## src/rtl/ladybird_uart_pkg.sv

```systemverilog
// Shared types and constants for the ladybird console UART (transmitter now, receiver later).
package ladybird_uart_pkg;

  typedef enum logic [1:0] {
    IDLE  = 2'd0,
    START = 2'd1,
    DATA  = 2'd2,
    STOP  = 2'd3
  } uart_state_t;

  // 115200 baud from a 100 MHz core clock.
  localparam int DEFAULT_CLKS_PER_BIT = 868;

  // Counter width for a value range 0..n-1, never narrower than one bit.
  function automatic int cnt_width(input int n);
    return (n > 1) ? $clog2(n) : 1;
  endfunction

endpackage

```

## src/rtl/ladybird_uart_baud.sv

```systemverilog
// Reloadable bit-time down-counter; tick is high while the count sits at zero.
// A load restarts a full bit period, the count then holds at zero until the next load.
module ladybird_uart_baud
  import ladybird_uart_pkg::*;
#(
  parameter int CLKS_PER_BIT = DEFAULT_CLKS_PER_BIT
) (
  input  logic clk,
  input  logic anrst,
  input  logic nrst,
  input  logic load,
  output logic tick
);

  localparam int                CNT_W  = cnt_width(CLKS_PER_BIT);
  localparam logic [CNT_W-1:0]  RELOAD = CNT_W'(CLKS_PER_BIT - 1);

  logic [CNT_W-1:0] r_cnt;

  always_ff @(posedge clk or negedge anrst) begin
    if (!anrst) begin
      r_cnt <= '0;
    end else if (!nrst) begin
      r_cnt <= '0;
    end else if (load) begin
      r_cnt <= RELOAD;
    end else if (r_cnt != '0) begin
      r_cnt <= r_cnt - CNT_W'(1);
    end
  end

  assign tick = (r_cnt == '0);

endmodule

```

## src/rtl/ladybird_uart_tx.sv

```systemverilog
// UART transmitter: drains a valid/ready byte stream onto txd as start, DATA_W bits LSB first, stop bit(s).
// txd is registered; s_ready opens only in IDLE or the last cycle of the final stop bit.
module ladybird_uart_tx
  import ladybird_uart_pkg::*;
#(
  parameter int CLKS_PER_BIT = DEFAULT_CLKS_PER_BIT,
  parameter int DATA_W       = 8,
  parameter int STOP_BITS    = 1
) (
  input  logic              clk,
  input  logic              anrst,
  input  logic              nrst,
  input  logic [DATA_W-1:0] s_data,
  input  logic              s_valid,
  output logic              s_ready,
  output logic              txd,
  output logic              busy
);

  localparam int               BIT_W     = cnt_width(DATA_W);
  localparam logic [BIT_W-1:0] LAST_BIT  = BIT_W'(DATA_W - 1);
  localparam logic             LAST_STOP = 1'(STOP_BITS - 1);

  uart_state_t       r_state;
  uart_state_t       w_state_nxt;
  logic [DATA_W-1:0] r_shift;
  logic [DATA_W-1:0] w_shift_nxt;
  logic [BIT_W-1:0]  r_bit_cnt;
  logic [BIT_W-1:0]  w_bit_cnt_nxt;
  logic              r_stop_cnt;
  logic              w_stop_cnt_nxt;
  logic              r_txd;
  logic              w_txd_nxt;
  logic              w_tick;
  logic              w_load;
  logic              w_final_stop;
  logic              w_accept;

  ladybird_uart_baud #(
    .CLKS_PER_BIT(CLKS_PER_BIT)
  ) u_baud (
    .clk   (clk),
    .anrst (anrst),
    .nrst  (nrst),
    .load  (w_load),
    .tick  (w_tick)
  );

  // Opening the handshake in the last stop cycle lets frames run back to back.
  assign w_final_stop = (r_state == STOP) && (r_stop_cnt == LAST_STOP) && w_tick;
  assign s_ready      = anrst & nrst & ((r_state == IDLE) | w_final_stop);
  assign w_accept     = s_valid & s_ready;

  always_comb begin
    w_state_nxt    = r_state;
    w_shift_nxt    = r_shift;
    w_bit_cnt_nxt  = r_bit_cnt;
    w_stop_cnt_nxt = r_stop_cnt;
    w_load         = 1'b0;

    case (r_state)
      IDLE: begin
      end
      START: begin
        if (w_tick) begin
          w_state_nxt   = DATA;
          w_bit_cnt_nxt = '0;
          w_load        = 1'b1;
        end
      end
      DATA: begin
        if (w_tick) begin
          w_shift_nxt   = r_shift >> 1;
          w_bit_cnt_nxt = r_bit_cnt + BIT_W'(1);
          w_load        = 1'b1;
          if (r_bit_cnt == LAST_BIT) begin
            w_state_nxt    = STOP;
            w_stop_cnt_nxt = 1'b0;
          end
        end
      end
      STOP: begin
        if (w_tick) begin
          if (r_stop_cnt != LAST_STOP) begin
            w_stop_cnt_nxt = r_stop_cnt + 1'b1;
            w_load         = 1'b1;
          end else begin
            w_state_nxt = IDLE;
          end
        end
      end
      default: begin
        w_state_nxt = IDLE;
      end
    endcase

    if (w_accept) begin
      w_state_nxt = START;
      w_shift_nxt = s_data;
      w_load      = 1'b1;
    end

    // The line level is derived from the next state so txd changes on the same edge as the FSM.
    case (w_state_nxt)
      START:   w_txd_nxt = 1'b0;
      DATA:    w_txd_nxt = w_shift_nxt[0];
      default: w_txd_nxt = 1'b1;
    endcase
  end

  always_ff @(posedge clk or negedge anrst) begin
    if (!anrst) begin
      r_state    <= IDLE;
      r_shift    <= '0;
      r_bit_cnt  <= '0;
      r_stop_cnt <= 1'b0;
      r_txd      <= 1'b1;
    end else if (!nrst) begin
      r_state    <= IDLE;
      r_shift    <= '0;
      r_bit_cnt  <= '0;
      r_stop_cnt <= 1'b0;
      r_txd      <= 1'b1;
    end else begin
      r_state    <= w_state_nxt;
      r_shift    <= w_shift_nxt;
      r_bit_cnt  <= w_bit_cnt_nxt;
      r_stop_cnt <= w_stop_cnt_nxt;
      r_txd      <= w_txd_nxt;
    end
  end

  assign txd  = r_txd;
  assign busy = (r_state != IDLE);

endmodule

```

## config.mk

```make
export PLATFORM = asap7
export DESIGN_NAME = ladybird_uart_tx
export DESIGN_NICKNAME = d
export VERILOG_FILES = /design/src/rtl/ladybird_uart_pkg.sv /design/src/rtl/ladybird_uart_baud.sv /design/src/rtl/ladybird_uart_tx.sv
export SDC_FILE = /design/constraint.sdc
export NUM_CORES = 1
export LEC_CHECK = 0
export ABC_AREA = 1
export BUFFER_PORTS_ARGS = -buffer_cell BUFx4_ASAP7_75t_R
export CORE_MARGIN = 1
export CORE_UTILIZATION = 35
export CORNER = TC
export CTS_CLUSTER_DIAMETER = 25
export DETAILED_ROUTE_END_ITERATION = 10
export PLACE_DENSITY_LB_ADDON = 0.08
export REMOVE_ABC_BUFFERS = 1
export SLEW_MARGIN = 25
export SYNTH_ARGS = -nofsm -noshare
export SYNTH_HDL_FRONTEND = slang
export SYNTH_SLANG_ARGS = --single-unit
```

## constraint.sdc

```tcl
# times in ps, capacitances in fF
create_clock -name clk -period 660 [get_ports clk]
set_clock_uncertainty 5 [all_clocks]
set_input_delay 132 -clock clk [delete_from_list [all_inputs] [get_ports clk]]
set_output_delay 132 -clock clk [all_outputs]
set_load 0.5 [all_outputs]
```

## asap7_excerpts/config.mk

```make
# Some lines of asap7/config.mk
# A value set with ?= is a default, which the design's own settings replace.
export DONT_USE_CELLS          = *x1p*_ASAP7* *xp*_ASAP7*
export DONT_USE_CELLS          += SDF* ICG*
export IO_PLACER_H             ?= M4
export IO_PLACER_V             ?= M5
export MIN_ROUTING_LAYER       ?= M2
export MIN_CLK_ROUTING_LAYER   ?= M4
export MAX_ROUTING_LAYER       ?= M7
```

## asap7_excerpts/tech.lef

```lef
# Some lines of asap7/lef/asap7_tech_1x_201209.lef
LAYER M1
  TYPE ROUTING ;
  DIRECTION VERTICAL ;
  PITCH 0.036 ;
  WIDTH 0.018 ;
END M1
LAYER M2
  TYPE ROUTING ;
  DIRECTION HORIZONTAL ;
  WIDTH 0.018 ;
  PITCH 0.045 0.036 ;
END M2
LAYER M3
  TYPE ROUTING ;
  DIRECTION VERTICAL ;
  PITCH 0.036 ;
  WIDTH 0.018 ;
END M3
LAYER M4
  TYPE ROUTING ;
  DIRECTION HORIZONTAL ;
  PITCH 0.048 ;
  WIDTH 0.024 ;
END M4
LAYER M5
  TYPE ROUTING ;
  DIRECTION VERTICAL ;
  PITCH 0.048 ;
  WIDTH 0.024 ;
END M5
LAYER M6
  TYPE ROUTING ;
  DIRECTION HORIZONTAL ;
  PITCH 0.064 ;
  WIDTH 0.032 ;
END M6
LAYER M7
  TYPE ROUTING ;
  DIRECTION VERTICAL ;
  PITCH 0.064 ;
  WIDTH 0.032 ;
  TYPE ROUTING ;
  DIRECTION VERTICAL ;
END M7
# Some lines of asap7/lef/asap7sc7p5t_28_R_1x_220121a.lef
SITE asap7sc7p5t
  CLASS CORE ;
  SIZE 0.054 BY 0.270 ;
END asap7sc7p5t
```

## asap7_excerpts/setRC.tcl

```tcl
# Some lines of asap7/setRC.tcl
# kohm/um and fF/um, for estimates until the routed wires are extracted.
set_layer_rc -layer M2 -resistance 4.62311E-02 -capacitance 1.84542E-01
set_layer_rc -layer M3 -resistance 3.63251E-02 -capacitance 1.53955E-01
set_layer_rc -layer M4 -resistance 2.03083E-02 -capacitance 1.89434E-01
set_layer_rc -layer M5 -resistance 1.93005E-02 -capacitance 1.71593E-01
set_layer_rc -layer M6 -resistance 1.18619E-02 -capacitance 1.76146E-01
set_layer_rc -layer M7 -resistance 1.25311E-02 -capacitance 1.47030E-01
set_wire_rc -signal -resistance 3.23151E-02 -capacitance 1.73323E-01
set_wire_rc -clock -resistance 5.13971E-02 -capacitance 1.44549E-01
```

## asap7_excerpts/cells.lib

```liberty
/* Excerpt of the cell library that the flow read, with its values unchanged. Cells: for some kinds
   of gate, the type with the most total area after synthesis (run 1). Some cells of the worst setup
   path after layout (run 1) are included. Delay tables are given for some arcs of that path, cut to
   the rows and columns near its slews and loads. All files have the units and conditions of the
   first. Everything else is left out. */
/* asap7/lib/NLDM/asap7sc7p5t_AO_RVT_TT_nldm_211120.lib.gz */
library (asap7sc7p5t_AO_RVT_TT_nldm_211120) {
  delay_model : table_lookup;
  capacitive_load_unit (1,ff);
  leakage_power_unit : "1pW";
  time_unit : "1ps";
  voltage_unit : "1V";
  nom_temperature : 25;
  nom_voltage : 0.7;
  operating_conditions (PVT_0P7V_25C) {
    process : 1;
    temperature : 25;
    voltage : 0.7;
  }
  lu_table_template (delay_template_7x7_x1) {
    variable_1 : input_net_transition;
    variable_2 : total_output_net_capacitance;
  }
  cell (AOI21x1_ASAP7_75t_R) {
    area : 0.11664;
    leakage_power () {
      value : 126.959;
    }
    pin (Y) {
      direction : output;
      function : "(!A1 * !B) + (!A2 * !B)";
      timing () {
        related_pin : "A2";
        timing_sense : negative_unate;
        timing_type : combinational;
        cell_fall (delay_template_7x7_x1) {
          index_1 ("40, 80");
          index_2 ("5.76, 11.52, 23.04");
          values ( \
            "30.7354, 47.1422, 79.8268", \
            "38.5339, 56.5924, 89.5696" \
          );
        }
      }
    }
    pin (A1) {
      direction : input;
      capacitance : 1.11252;
    }
    pin (A2) {
      direction : input;
      capacitance : 0.963289;
    }
    pin (B) {
      direction : input;
      capacitance : 1.13437;
    }
  }
}
/* asap7/lib/NLDM/asap7sc7p5t_INVBUF_RVT_TT_nldm_220122.lib.gz */
library (asap7sc7p5t_INVBUF_RVT_TT_nldm_211120) {
  lu_table_template (delay_template_7x7_x1) {
    variable_1 : input_net_transition;
    variable_2 : total_output_net_capacitance;
  }
  cell (BUFx4_ASAP7_75t_R) {
    area : 0.10206;
    pin (Y) {
      direction : output;
      function : "A";
      timing () {
        related_pin : "A";
        timing_sense : positive_unate;
        timing_type : combinational;
        cell_fall (delay_template_7x7_x1) {
          index_1 ("40, 80");
          index_2 ("2.88, 5.76, 11.52");
          values ( \
            "38.9116, 42.5448, 48.4766", \
            "50.9699, 54.8296, 60.9802" \
          );
        }
      }
    }
    pin (A) {
      direction : input;
      capacitance : 0.538751;
    }
  }
  cell (INVx1_ASAP7_75t_R) {
    area : 0.04374;
    leakage_power () {
      value : 51.1588;
    }
    pin (Y) {
      direction : output;
      function : "!A";
    }
    pin (A) {
      direction : input;
      capacitance : 0.619928;
    }
  }
}
/* asap7/lib/NLDM/asap7sc7p5t_SEQ_RVT_TT_nldm_220123.lib */
library (asap7sc7p5t_SEQ_RVT_TT_nldm_220123) {
  lu_table_template (delay_template_7x7) {
    variable_1 : input_net_transition;
    variable_2 : total_output_net_capacitance;
  }
  cell (DFFASRHQNx1_ASAP7_75t_R) {
    area : 0.37908;
    leakage_power () {
      value : 288.555;
    }
    pin (QN) {
      direction : output;
      function : "IQN";
      timing () {
        related_pin : "CLK";
        timing_sense : non_unate;
        timing_type : rising_edge;
        cell_fall (delay_template_7x7) {
          index_1 ("20, 40");
          index_2 ("2.88, 5.76, 11.52");
          values ( \
            "72.3062, 85.7377, 107.359", \
            "77.9739, 91.4094, 113.046" \
          );
        }
      }
    }
    pin (CLK) {
      direction : input;
      capacitance : 0.462899;
    }
    pin (D) {
      direction : input;
      capacitance : 0.561679;
    }
    pin (RESETN) {
      direction : input;
      capacitance : 0.73979;
    }
    pin (SETN) {
      direction : input;
      capacitance : 1.07945;
    }
    ff (IQN,IQNN) {
      clear : "!SETN";
      clocked_on : "CLK";
      next_state : "!D";
      preset : "!RESETN";
    }
  }
}
/* asap7/lib/NLDM/asap7sc7p5t_SIMPLE_RVT_TT_nldm_211120.lib.gz */
library (asap7sc7p5t_SIMPLE_RVT_TT_nldm_211120) {
  lu_table_template (delay_template_7x7_x1) {
    variable_1 : input_net_transition;
    variable_2 : total_output_net_capacitance;
  }
  cell (NAND2x1_ASAP7_75t_R) {
    area : 0.08748;
    leakage_power () {
      value : 91.2355;
    }
    pin (Y) {
      direction : output;
      function : "(!A) + (!B)";
    }
    pin (A) {
      direction : input;
      capacitance : 0.990183;
    }
    pin (B) {
      direction : input;
      capacitance : 0.990331;
    }
  }
  cell (NAND2x2_ASAP7_75t_R) {
    area : 0.1458;
    pin (Y) {
      direction : output;
      function : "(!A) + (!B)";
      timing () {
        related_pin : "A";
        timing_sense : negative_unate;
        timing_type : combinational;
        cell_rise (delay_template_7x7_x1) {
          index_1 ("40, 80");
          index_2 ("1.44, 2.88, 5.76");
          values ( \
            "21.1904, 25.2834, 32.0861", \
            "28.903, 34.6813, 43.8463" \
          );
        }
      }
    }
    pin (A) {
      direction : input;
      capacitance : 1.92205;
    }
    pin (B) {
      direction : input;
      capacitance : 2.03952;
    }
  }
  cell (NAND3x2_ASAP7_75t_R) {
    area : 0.2916;
    pin (Y) {
      direction : output;
      function : "(!A) + (!B) + (!C)";
      timing () {
        related_pin : "A";
        timing_sense : negative_unate;
        timing_type : combinational;
        cell_rise (delay_template_7x7_x1) {
          index_1 ("10, 20, 40");
          index_2 ("5.76, 11.52, 23.04");
          values ( \
            "20.9829, 32.7412, 55.7795", \
            "24.4955, 36.3726, 59.4762", \
            "31.6093, 43.3951, 66.7025" \
          );
        }
      }
    }
    pin (A) {
      direction : input;
      capacitance : 2.64384;
    }
    pin (B) {
      direction : input;
      capacitance : 2.58437;
    }
    pin (C) {
      direction : input;
      capacitance : 2.38467;
    }
  }
  cell (NOR2x1_ASAP7_75t_R) {
    area : 0.08748;
    leakage_power () {
      value : 82.0628;
    }
    pin (Y) {
      direction : output;
      function : "(!A * !B)";
    }
    pin (A) {
      direction : input;
      capacitance : 1.00136;
    }
    pin (B) {
      direction : input;
      capacitance : 1.01718;
    }
  }
  cell (NOR2x2_ASAP7_75t_R) {
    area : 0.1458;
    pin (Y) {
      direction : output;
      function : "(!A * !B)";
      timing () {
        related_pin : "A";
        timing_sense : negative_unate;
        timing_type : combinational;
        cell_fall (delay_template_7x7_x1) {
          index_1 ("20, 40");
          index_2 ("2.88, 5.76, 11.52");
          values ( \
            "16.426, 21.2654, 30.7164", \
            "21.9103, 27.9938, 37.7915" \
          );
        }
      }
    }
    pin (A) {
      direction : input;
      capacitance : 1.93079;
    }
    pin (B) {
      direction : input;
      capacitance : 2.05083;
    }
  }
}
```

; ---- Word level (Yosys, flattened, before mapping)
; Index checks and enable logic that the tools add are counted.
[classes]
add_sub_neg = 3
n_eq_ne = 15
muxes = 32
n_bitwise = 5
reduce_logical = 10
[op_table]
columns = op, count
row1 = two-way mux 8 bit, 4
row2 = two-way mux 10 bit, 3
row3 = "!= test 3 x 1 -> 1 bit, second input constant", 5
row4 = two-way mux 2 bit, 7
row5 = "!= test 3 bit, second input constant", 4
row6 = zero test 10 bit, 1
row7 = two-way mux 1 bit, 10
row8 = nonzero test 10 bit, 1
row9 = "subtractor 10 x 1 -> 10 bit, second input constant", 1
row10 = two-way mux 3 bit, 3
row11 = "== test 2 bit, second input constant", 3
row12 = case mux 1 bit (2 select lines), 3
row13 = case mux 2 bit (3 select lines), 1
row14 = case mux 3 bit (2 select lines), 1
row15 = "== test 2 x 1 -> 1 bit, second input constant", 2
row16 = AND reduction 4 bit, 1
row17 = "adder 3 x 1 -> 3 bit, second input constant", 1
row18 = bitwise AND 1 bit, 3
row19 = "== test 3 bit, second input constant", 1
row20 = AND reduction 3 bit, 1
row21 = logical AND 1 bit, 2
row22 = zero test 2 bit, 1
row23 = AND reduction 2 bit, 1
row24 = nonzero test 2 bit, 1
row25 = other kinds (4), 4
[word_totals]
reg_bits = 25
in_bits = 12
output_inout_bits = 3
wordCells = 72

; ---- Longest topological paths before layout
; Gate-level depths: netlist (run 1).
[depth]
word_depth = 10
depth_mapped = 9
depth_no_buf = 9

; ---- By module
; A second synthesis (run 1) with hierarchy kept.
[hier_totals]
hier_cells = 167
hier_area_um2 = 23.911
[by_module_without_submodules]
columns = mod, n_inst, cells_each, area_each_um2, seq_area_each_um2
row1 = ladybird_uart_tx, 1, 98, 14.274, 5.307
row2 = ladybird_uart_baud, 1, 69, 9.637, 3.791

; ---- Worst setup path before layout (run 1)
; Ideal clock, no wire load.
[synth_timing]
path_type = in2out
from = in nrst
to = out s_ready
arrival_ps = 202.4
t_required_ps = 523.0
slack_ps = 320.6
stages = 3
path_buffers = 1
cell_sequence = BUFx2 -> NAND3x1 -> AOI21x1
[synth_via]
elab_chain_cells = 2
[synth_lines]
columns = item, line_no
row1 = from (decl), ladybird_uart_tx.sv:12  ; input logic nrst,
row2 = bitwise AND 1 bit (2 in a row), ladybird_uart_tx.sv:51  ; assign s_ready = anrst & nrst & ((r_state == IDLE) | w_final_stop);
row3 = to (decl), ladybird_uart_tx.sv:15  ; output logic s_ready,
; No other way between the ends.

; ---- Worst setup path after layout (run 1)
[layout_timing]
from = reg u_baud.r_cnt[0]
to = out s_ready
[layout_via]
elab_chain_cells = 4
[layout_lines]
columns = item, line_no
row1 = from (decl), ladybird_uart_baud.sv:18  ; logic [CNT_W-1:0] r_cnt;
row2 = from (signal assigned), ladybird_uart_baud.sv:28  ; r_cnt <= r_cnt - CNT_W'(1);
row3 = zero test 10 bit, ladybird_uart_baud.sv:32  ; assign tick = (r_cnt == '0);
row4 = logical AND 1 bit, ladybird_uart_tx.sv:50  ; assign w_final_stop = (r_state == STOP) && (r_stop_cnt == LAST_STOP) && w_tick;
row5 = bitwise OR 1 bit, ladybird_uart_tx.sv:51
row6 = bitwise AND 1 bit, ladybird_uart_tx.sv:51
; No other way between the ends.

; ---- Cells and area after synthesis (run 1), for the excerpt's cell types
[synth_cells_by_type]
columns = cell_type, count, total_area_um2
row1 = DFFASRHQNx1, 24, 9.098
row2 = NOR2x1, 23, 2.012
row3 = AOI21x1, 12, 1.400
row4 = INVx1, 26, 1.137
row5 = NAND2x1, 13, 1.137
row6 = NAND2x2, 6, 0.875
row7 = NOR2x2, 3, 0.437
row8 = NAND3x2, 1, 0.292
row9 = types not in the excerpt (17), 50, 5.584
row10 = total, 158, 21.972

; ---- Cell delays on the worst setup path of the routed design (run 1)
; Loads are pin plus wire capacitance. Wire resistance can move a delay away from a plain table lookup.
[layout_launch]
path_type = reg2out
launch_clk_at_ps = 48.3
[layout_path_arcs]
columns = cell_type, arc, edge_in_out, input_wire_delay_ps, input_slew_ps, load_cap_fF, cell_delay_ps
row1 = DFFASRHQNx1, CLK to QN, rise to fall, 0.0, 39.0, 3.55, 80.7
row2 = NAND2x2, A to Y, fall to rise, 0.2, 43.4, 4.49, 29.9
row3 = NOR2x2, A to Y, rise to fall, 0.5, 33.6, 8.17, 29.3
row4 = NAND3x2, A to Y, fall to rise, 1.4, 38.2, 9.26, 37.7
row5 = AOI21x1, A2 to Y, rise to fall, 1.4, 55.4, 5.77, 33.6
row6 = BUFx4, A to Y, fall to fall, 0.5, 46.7, 0.72, 38.2
[layout_path_end]
arrival_ps = 301.5
t_required_ps = 523.0
slack_ps = 221.5

==> results.ini, run 1 <==
[clock_tree]
cts_max_level = 1
cts_tree = done
post_cts_resized = 0
clkSinkCount = 24
cts_buffers = 3
clk_pin_slew_worst_paths_ps = 39
root_buffer = BUFx2
clk_latency_ps = 49
clockBufferDepth = 2
cts_setup_buffers = 0
postCtsHoldBufs = 0

[setup_path]
rrSetupSlack_ps = 284
crit_required_ps = 523
end_kind = output pin
arrival_ps = 302
cp_top_family = simple AND/OR/NAND/NOR gates
r2r-start = u_baud.r_cnt[0]
slowest_stage = DFFASRHQNx1
cp_slowest_stage_delay_ps = 81
rr_worst_depth = 7
r2r-end = r_shift[3]
critPathLaunchType = flip-flop
crit_path_cell_trace = NAND2x2 > NOR2x2 > NAND3x2 > AOI21x1 > BUFx4
path_max_fanout = 9
path_class = reg2out
path_buf_inv = 1

[sta]
hold-worst-slack_ps = 64.8
hold_viol = 0
rsz0062_at_grt = false
maxSlewViolCount = 0
worst_pin_slew_ps = 119
slew_headroom_pct = 62.9
setup_violations = 0
fin_crit_ps = 439
fmax_mhz = 2280
min_period_over_period_pct = 66.4
fin_tns_setup_ps = 0

[yosys]
yosysSeqAreaShare_pct = 41.4
yosys_warnings = 1
synth_cell_type_count = 25
syn_area_per_cell_um2 = 0.139
async_flop_share_pct = 100
netlist.area_leader.share_pct = 41.4
syn_area_um2 = 22.0
synth_common_cells = INVx1, DFFASRHQNx1, NOR2x1, NAND2x1, AOI21x1
synth_area_leaders = DFFASRHQNx1, NOR2x1, AOI21x1
post-synth-top-count-cell = INVx1
synthCells = 158
ys_ff_latch = 24
synthFlopType = DFFASRHQNx1
yosys.area.top_type = DFFASRHQNx1

[status]
status = finished clean

[routing]
post_drt_wl_per_cell_um = 1.45
wl_m3_um = 181
vias_per_cell = 5.31
routed.top_layer = M5
ant_nets = 0
wl_m4_um = 20
routed_wirelength_um = 368
drt-pass1-iter-count = 2
num_vias = 1350
drt-m2-wl_um = 153
drt_iter0_drc = 29
drcViolationCount = 0

[pwr]
intPower_uw = 83.6
p_sw_uw = 66.5
p_leak_uw = 0.0167
p_comb_share_pct = 54.2
p_per_area_nw_per_um2 = 5760
max-vdd-ir-drop_uv = 996
swShare_pct = 44.3
clock_power_share_pct = 11.5
p_seq_share_pct = 34.3

[die]
io_pins = 15
die_h_um = 9.92
initial_core_util_pct = 35.6
row_count = 29
core_um2 = 61.7
dieWidth_um = 9.92
dieArea_um2 = 98.5

[job]
maxCapViolations = 0

[global_route]
grt-ovfl-total = 0
grt_pass1_vias = 1370
grt_max_degree = 26
grt_usage_pct = 4.98
grt_pass1_wl_um = 628

[place]
port_buffers = 14
gp_congestion = 0.520
hpwl_um = 279

[min_path]
min_from = r_shift[7]
hp-class = reg2reg
hold_end = r_shift[7]
hold_depth = 2

[finish]
nets = 210
syn_to_final_growth_pct = 18.8
num_antenna_cells = 0
layout-drive-gt1-share_pct = 22.4

[per-layer routing]
metal	GRT usage [%]	up-vias
M2	11.3	752
M1	-	546
M3	9.71	36
M7	0	-
M5	1.94	0
M4	1.41	16
M6	0	0
[cell families after synthesis]
family                    count (synthesis)  share of synthesized area, %
AOI/OAI and AO/OA                        31                          16.1
xor gates and xnor gates                  5                          3.65
buffers and inverters                    28                          6.17
DFF                                      24                          41.4
other                                     1                         0.199
and+or+nand+nor                          69                          32.4
[metrics by stage]
step                      setup WS, ps  total power, uW  util, %  cell area, um2  instances
after floorplan                    329              124        -            22.8        179
after global placement             247              134     41.9            25.9        251
after detailed placement           245              135     41.9            25.9        251
after CTS                          218              152     42.3            26.1        254
after global routing               206              158     42.3            26.1        254
final                              221              150     42.3            26.1        254
[registers in the layout, summed over array words and instances (netlist names)]
| signal | flops |
|---|---|
| txd | 1 |
| u_baud.r_cnt | 10 |
| r_state | 2 |
| r_shift | 8 |
| r_bit_cnt | 3 |
[tightest hold or removal path, stage by stage (launching register included)]
cell and delay (ps):
DFFASRHQNx1 58, INVx1 12, AO21x1 21
[cell usage in the layout, fill, tap and decap left out, types with 2 or more instances in the layout]
cell         netlist  routed
NAND2x1           13      13
XNOR2x2            3       3
INVx1             26      26
OAI21x1            8       8
NOR2x2             3       3
AND2x2             9       9
XOR2x2             2       2
NOR2x1            23      23
TIEHIx1            1      24
AOI21x1           12      12
BUFx4              0      14
NAND3x1            3       3
BUFx2              1       3
NAND2x2            6       6
DFFASRHQNx1       24      24
AND3x1             7       7
AOI211x1           2       2
AO21x1             7       7
[worst max-delay path by stage]
stage | from | to | slack, ps | cells past startpoint
after floorplan | u_baud.r_cnt[0] | r_shift[1] | 329 | 7
after CTS | u_baud.r_cnt[0] | s_ready | 218 | 5
after global placement | anrst | s_ready | 247 | 4
after detailed placement | anrst | s_ready | 245 | 4
after global routing | u_baud.r_cnt[0] | s_ready | 206 | 5
final | u_baud.r_cnt[0] | s_ready | 221 | 5
[cell type report]
cell class | instances | area (um2)
Inverter | 26 | 1.14
Fill cell | 341 | 35.6
Clock buffer | 3 | 0.219
Sequential cell | 24 | 9.10
Tap cell | 58 | 1.69
Multi-Input combinational cell | 105 | 11.5
Tie cell | 24 | 1.05
Timing Repair Buffer | 14 | 1.43
[power by group through the flow]
stage	registers (uW)	clock network (uW)	logic [uW]
6_report	51.6	17.2	81.4
5_1_grt	52.2	19.0	86.3
4_1_cts	51.7	18.1	82.4
3_5_place_dp	53.0	0	81.7
3_3_place_gp	52.6	0	81.2
2_1_floorplan	52.0	0	72.1
(Power assumes the default switching activity.)
==> run 2, diff against run 1 <==
--- a/config.mk
+++ b/config.mk
@@ -5,7 +5,7 @@
 export SDC_FILE = /design/constraint.sdc
 export NUM_CORES = 1
 export LEC_CHECK = 0
-export ABC_AREA = 1
+export ABC_AREA = 0
 export BUFFER_PORTS_ARGS = -buffer_cell BUFx4_ASAP7_75t_R
 export CORE_MARGIN = 1
 export CORE_UTILIZATION = 35
==> constraint.sdc (replaced) <==
# times in ps, capacitances in fF
create_clock -name clk -period 360 [get_ports clk]
set_clock_uncertainty 5 [all_clocks]
set_input_delay 72 -clock clk [delete_from_list [all_inputs] [get_ports clk]]
set_output_delay 72 -clock clk [all_outputs]
set_load 0.5 [all_outputs]
==> results.ini, run 2 <==
[setup_path]
arrival_ps = 273
crit_required_ps = 283
path_max_fanout = 5
end_kind = output pin
path_class = reg2out
critPathLaunchType = flip-flop

[place]
gp_congestion = 0.531
post_dp_cell_area_um2 = 26.0
port_buffers = 14
hpwl_um = 301

[global_route]
grt_pass1_wl_um = 697
grt_usage_pct = 5.44
grt-ovfl-total = 0
grt_max_degree = 26
grt_pass1_vias = 1441

[yosys]
synth_area_leaders = DFFASRHQNx1, OA21x2, AND3x1
synthSimpleGateAreaFrac_pct = 23.3
synth_comb_area_leader = compound AO/OA/AOI/OAI gates
yosys.area.top_type = DFFASRHQNx1
netlist.area_leader.share_pct = 40.7
yosys_warnings = 1
synth_fa_ha_area_share_pct = 0
syn_area_per_cell_um2 = 0.154
synth_common_cells = DFFASRHQNx1, OA21x2, AND3x1, XNOR2x2, INVx1
syn_area_um2 = 22.4
ys_ff_latch = 24
synth-compound-area-share_pct = 23.4
async_flop_share_pct = 100
synth_xor_area_share_pct = 7.17
synthFlopType = DFFASRHQNx1
synth_cell_type_count = 30
yosysSeqAreaShare_pct = 40.7
synthCells = 145

[clock_tree]
post_cts_resized = 0
clkSinkCount = 24
cts_tree = done
clockBufferDepth = 2
clk_pin_slew_worst_paths_ps = 43
postCtsHoldBufs = 0
cts_buffers = 3
clk_latency_ps = 50
cts_max_level = 1
root_buffer = BUFx2

[die]
dieArea_um2 = 99.9
dieWidth_um = 9.99
row_count = 29
initial_core_util_pct = 36.0
core_um2 = 62.2
die_h_um = 9.99
io_pins = 15

[sta]
maxSlewViolCount = 0
setup_violations = 0
slew_headroom_pct = 64.1
worst_pin_slew_ps = 115
rsz0062_at_grt = false
hold_viol = 0
fin_tns_setup_ps = 0
min_period_over_period_pct = 97.2
fin_crit_ps = 350
fmax_mhz = 2860

[finish]
syn_to_final_growth_pct = 19.4
num-fill-cells = 299
layout-drive-gt1-share_pct = 42.7
seq_area_um2 = 9.10
nets = 198
multiInputGateArea_um2 = 12.0
final_area_um2 = 26.7
num_antenna_cells = 0
reg_top3 = u_baud.r_cnt x10, r_shift x8, r_bit_cnt x3
largest_reg_flops = 10
mostFrequentLayoutCells = OA21x2, DFFASRHQNx1, TIEHIx1
largest_register = u_baud.r_cnt

[routing]
ant_nets = 0
num_vias = 1528
drt-pass1-iter-count = 2
vias_per_cell = 6.29
drt_iter0_drc = 20
routed_wirelength_um = 418
post_drt_wl_per_cell_um = 1.72
drcViolationCount = 0

[min_path]
hp-class = in2reg

[pwr]
p_per_area_nw_per_um2 = 11400
p_leak_uw = 0.0197
max-vdd-ir-drop_uv = 2200

[status]
status = finished clean

[job]
maxCapViolations = 0

-- run 2: worst max-delay path, stage by stage (launching register included) --
cell	delay, ps
DFFASRHQNx1	77
AND4x1	55
AO31x2	31
AND4x2	35
BUFx4	24
-- run 2: per-stage QoR --
step	power, uW	hold WS [ps]	cells	worst slack, ps	util, %
global placement	256	67.8	235	45.1	41.8
CTS	303	36.1	241	3.61	42.7
global route	317	33.5	243	0.679	43.0
finish	306	36.7	243	10.1	43.0
floorplan	232	40.3	159	48.2	-
detailed placement	257	69.5	235	43.3	41.8
-- run 2: layer usage --
metal	global-route usage [%]	vias up	routed length, um
M1	-	578	-
M2	13.0	887	179
M3	10.7	55	210
M4	1.31	8	21
M5	1.24	0	7
M6	0	0	0
M7	0	-	0
-- run 2: cell families (layout without fill, tap and decap cells) --
kind of cell,Yosys count,count (layout)
xor+xnor,10,10
buf+inv,16,33
compound gates,43,43
flops,24,24
other cells,1,24
simple gates,51,51
-- run 2: final cells by class --
class                           count  share of cell area [%]
Sequential cell                    24                    34.1
Tie cell                           24                    3.93
Multi-Input combinational cell    104                    45.1
Tap cell                           58                    6.33
Inverter                            7                    1.15
Clock buffer                        4                    1.47
Timing Repair Buffer               22                    7.97
-- run 2: final timing paths --
check / start / end / slack, ps / cells after the start
min reg2reg: r_bit_cnt[2] / r_bit_cnt[2] / 67 / 2
min: s_data[7] / r_shift[7] / 37 / 2
min in group asynchronous: anrst / u_baud.r_cnt[5] / 41 / 2
max: u_baud.r_cnt[6] / s_ready / 10 / 4
max reg2reg: u_baud.r_cnt[3] / u_baud.r_cnt[3] / 53 / 5
max in group asynchronous: anrst / txd / 261 / 2
-- run 2: report_power, final --
group	internal [uW]	total (uW)	switching (uW)
clock	18.0	43.1	25.1
combinational	91.6	168	76.4
sequential	78.8	94.8	16.0
total	188	306	117
-- run 2: what timing repair did --
| action | in CTS | in global routing |
|---|---|---|
| setup endpoints to repair | 1 | 1 |
| pin swaps | 1 | 1 |
| setup buffers | 2 | 2 |
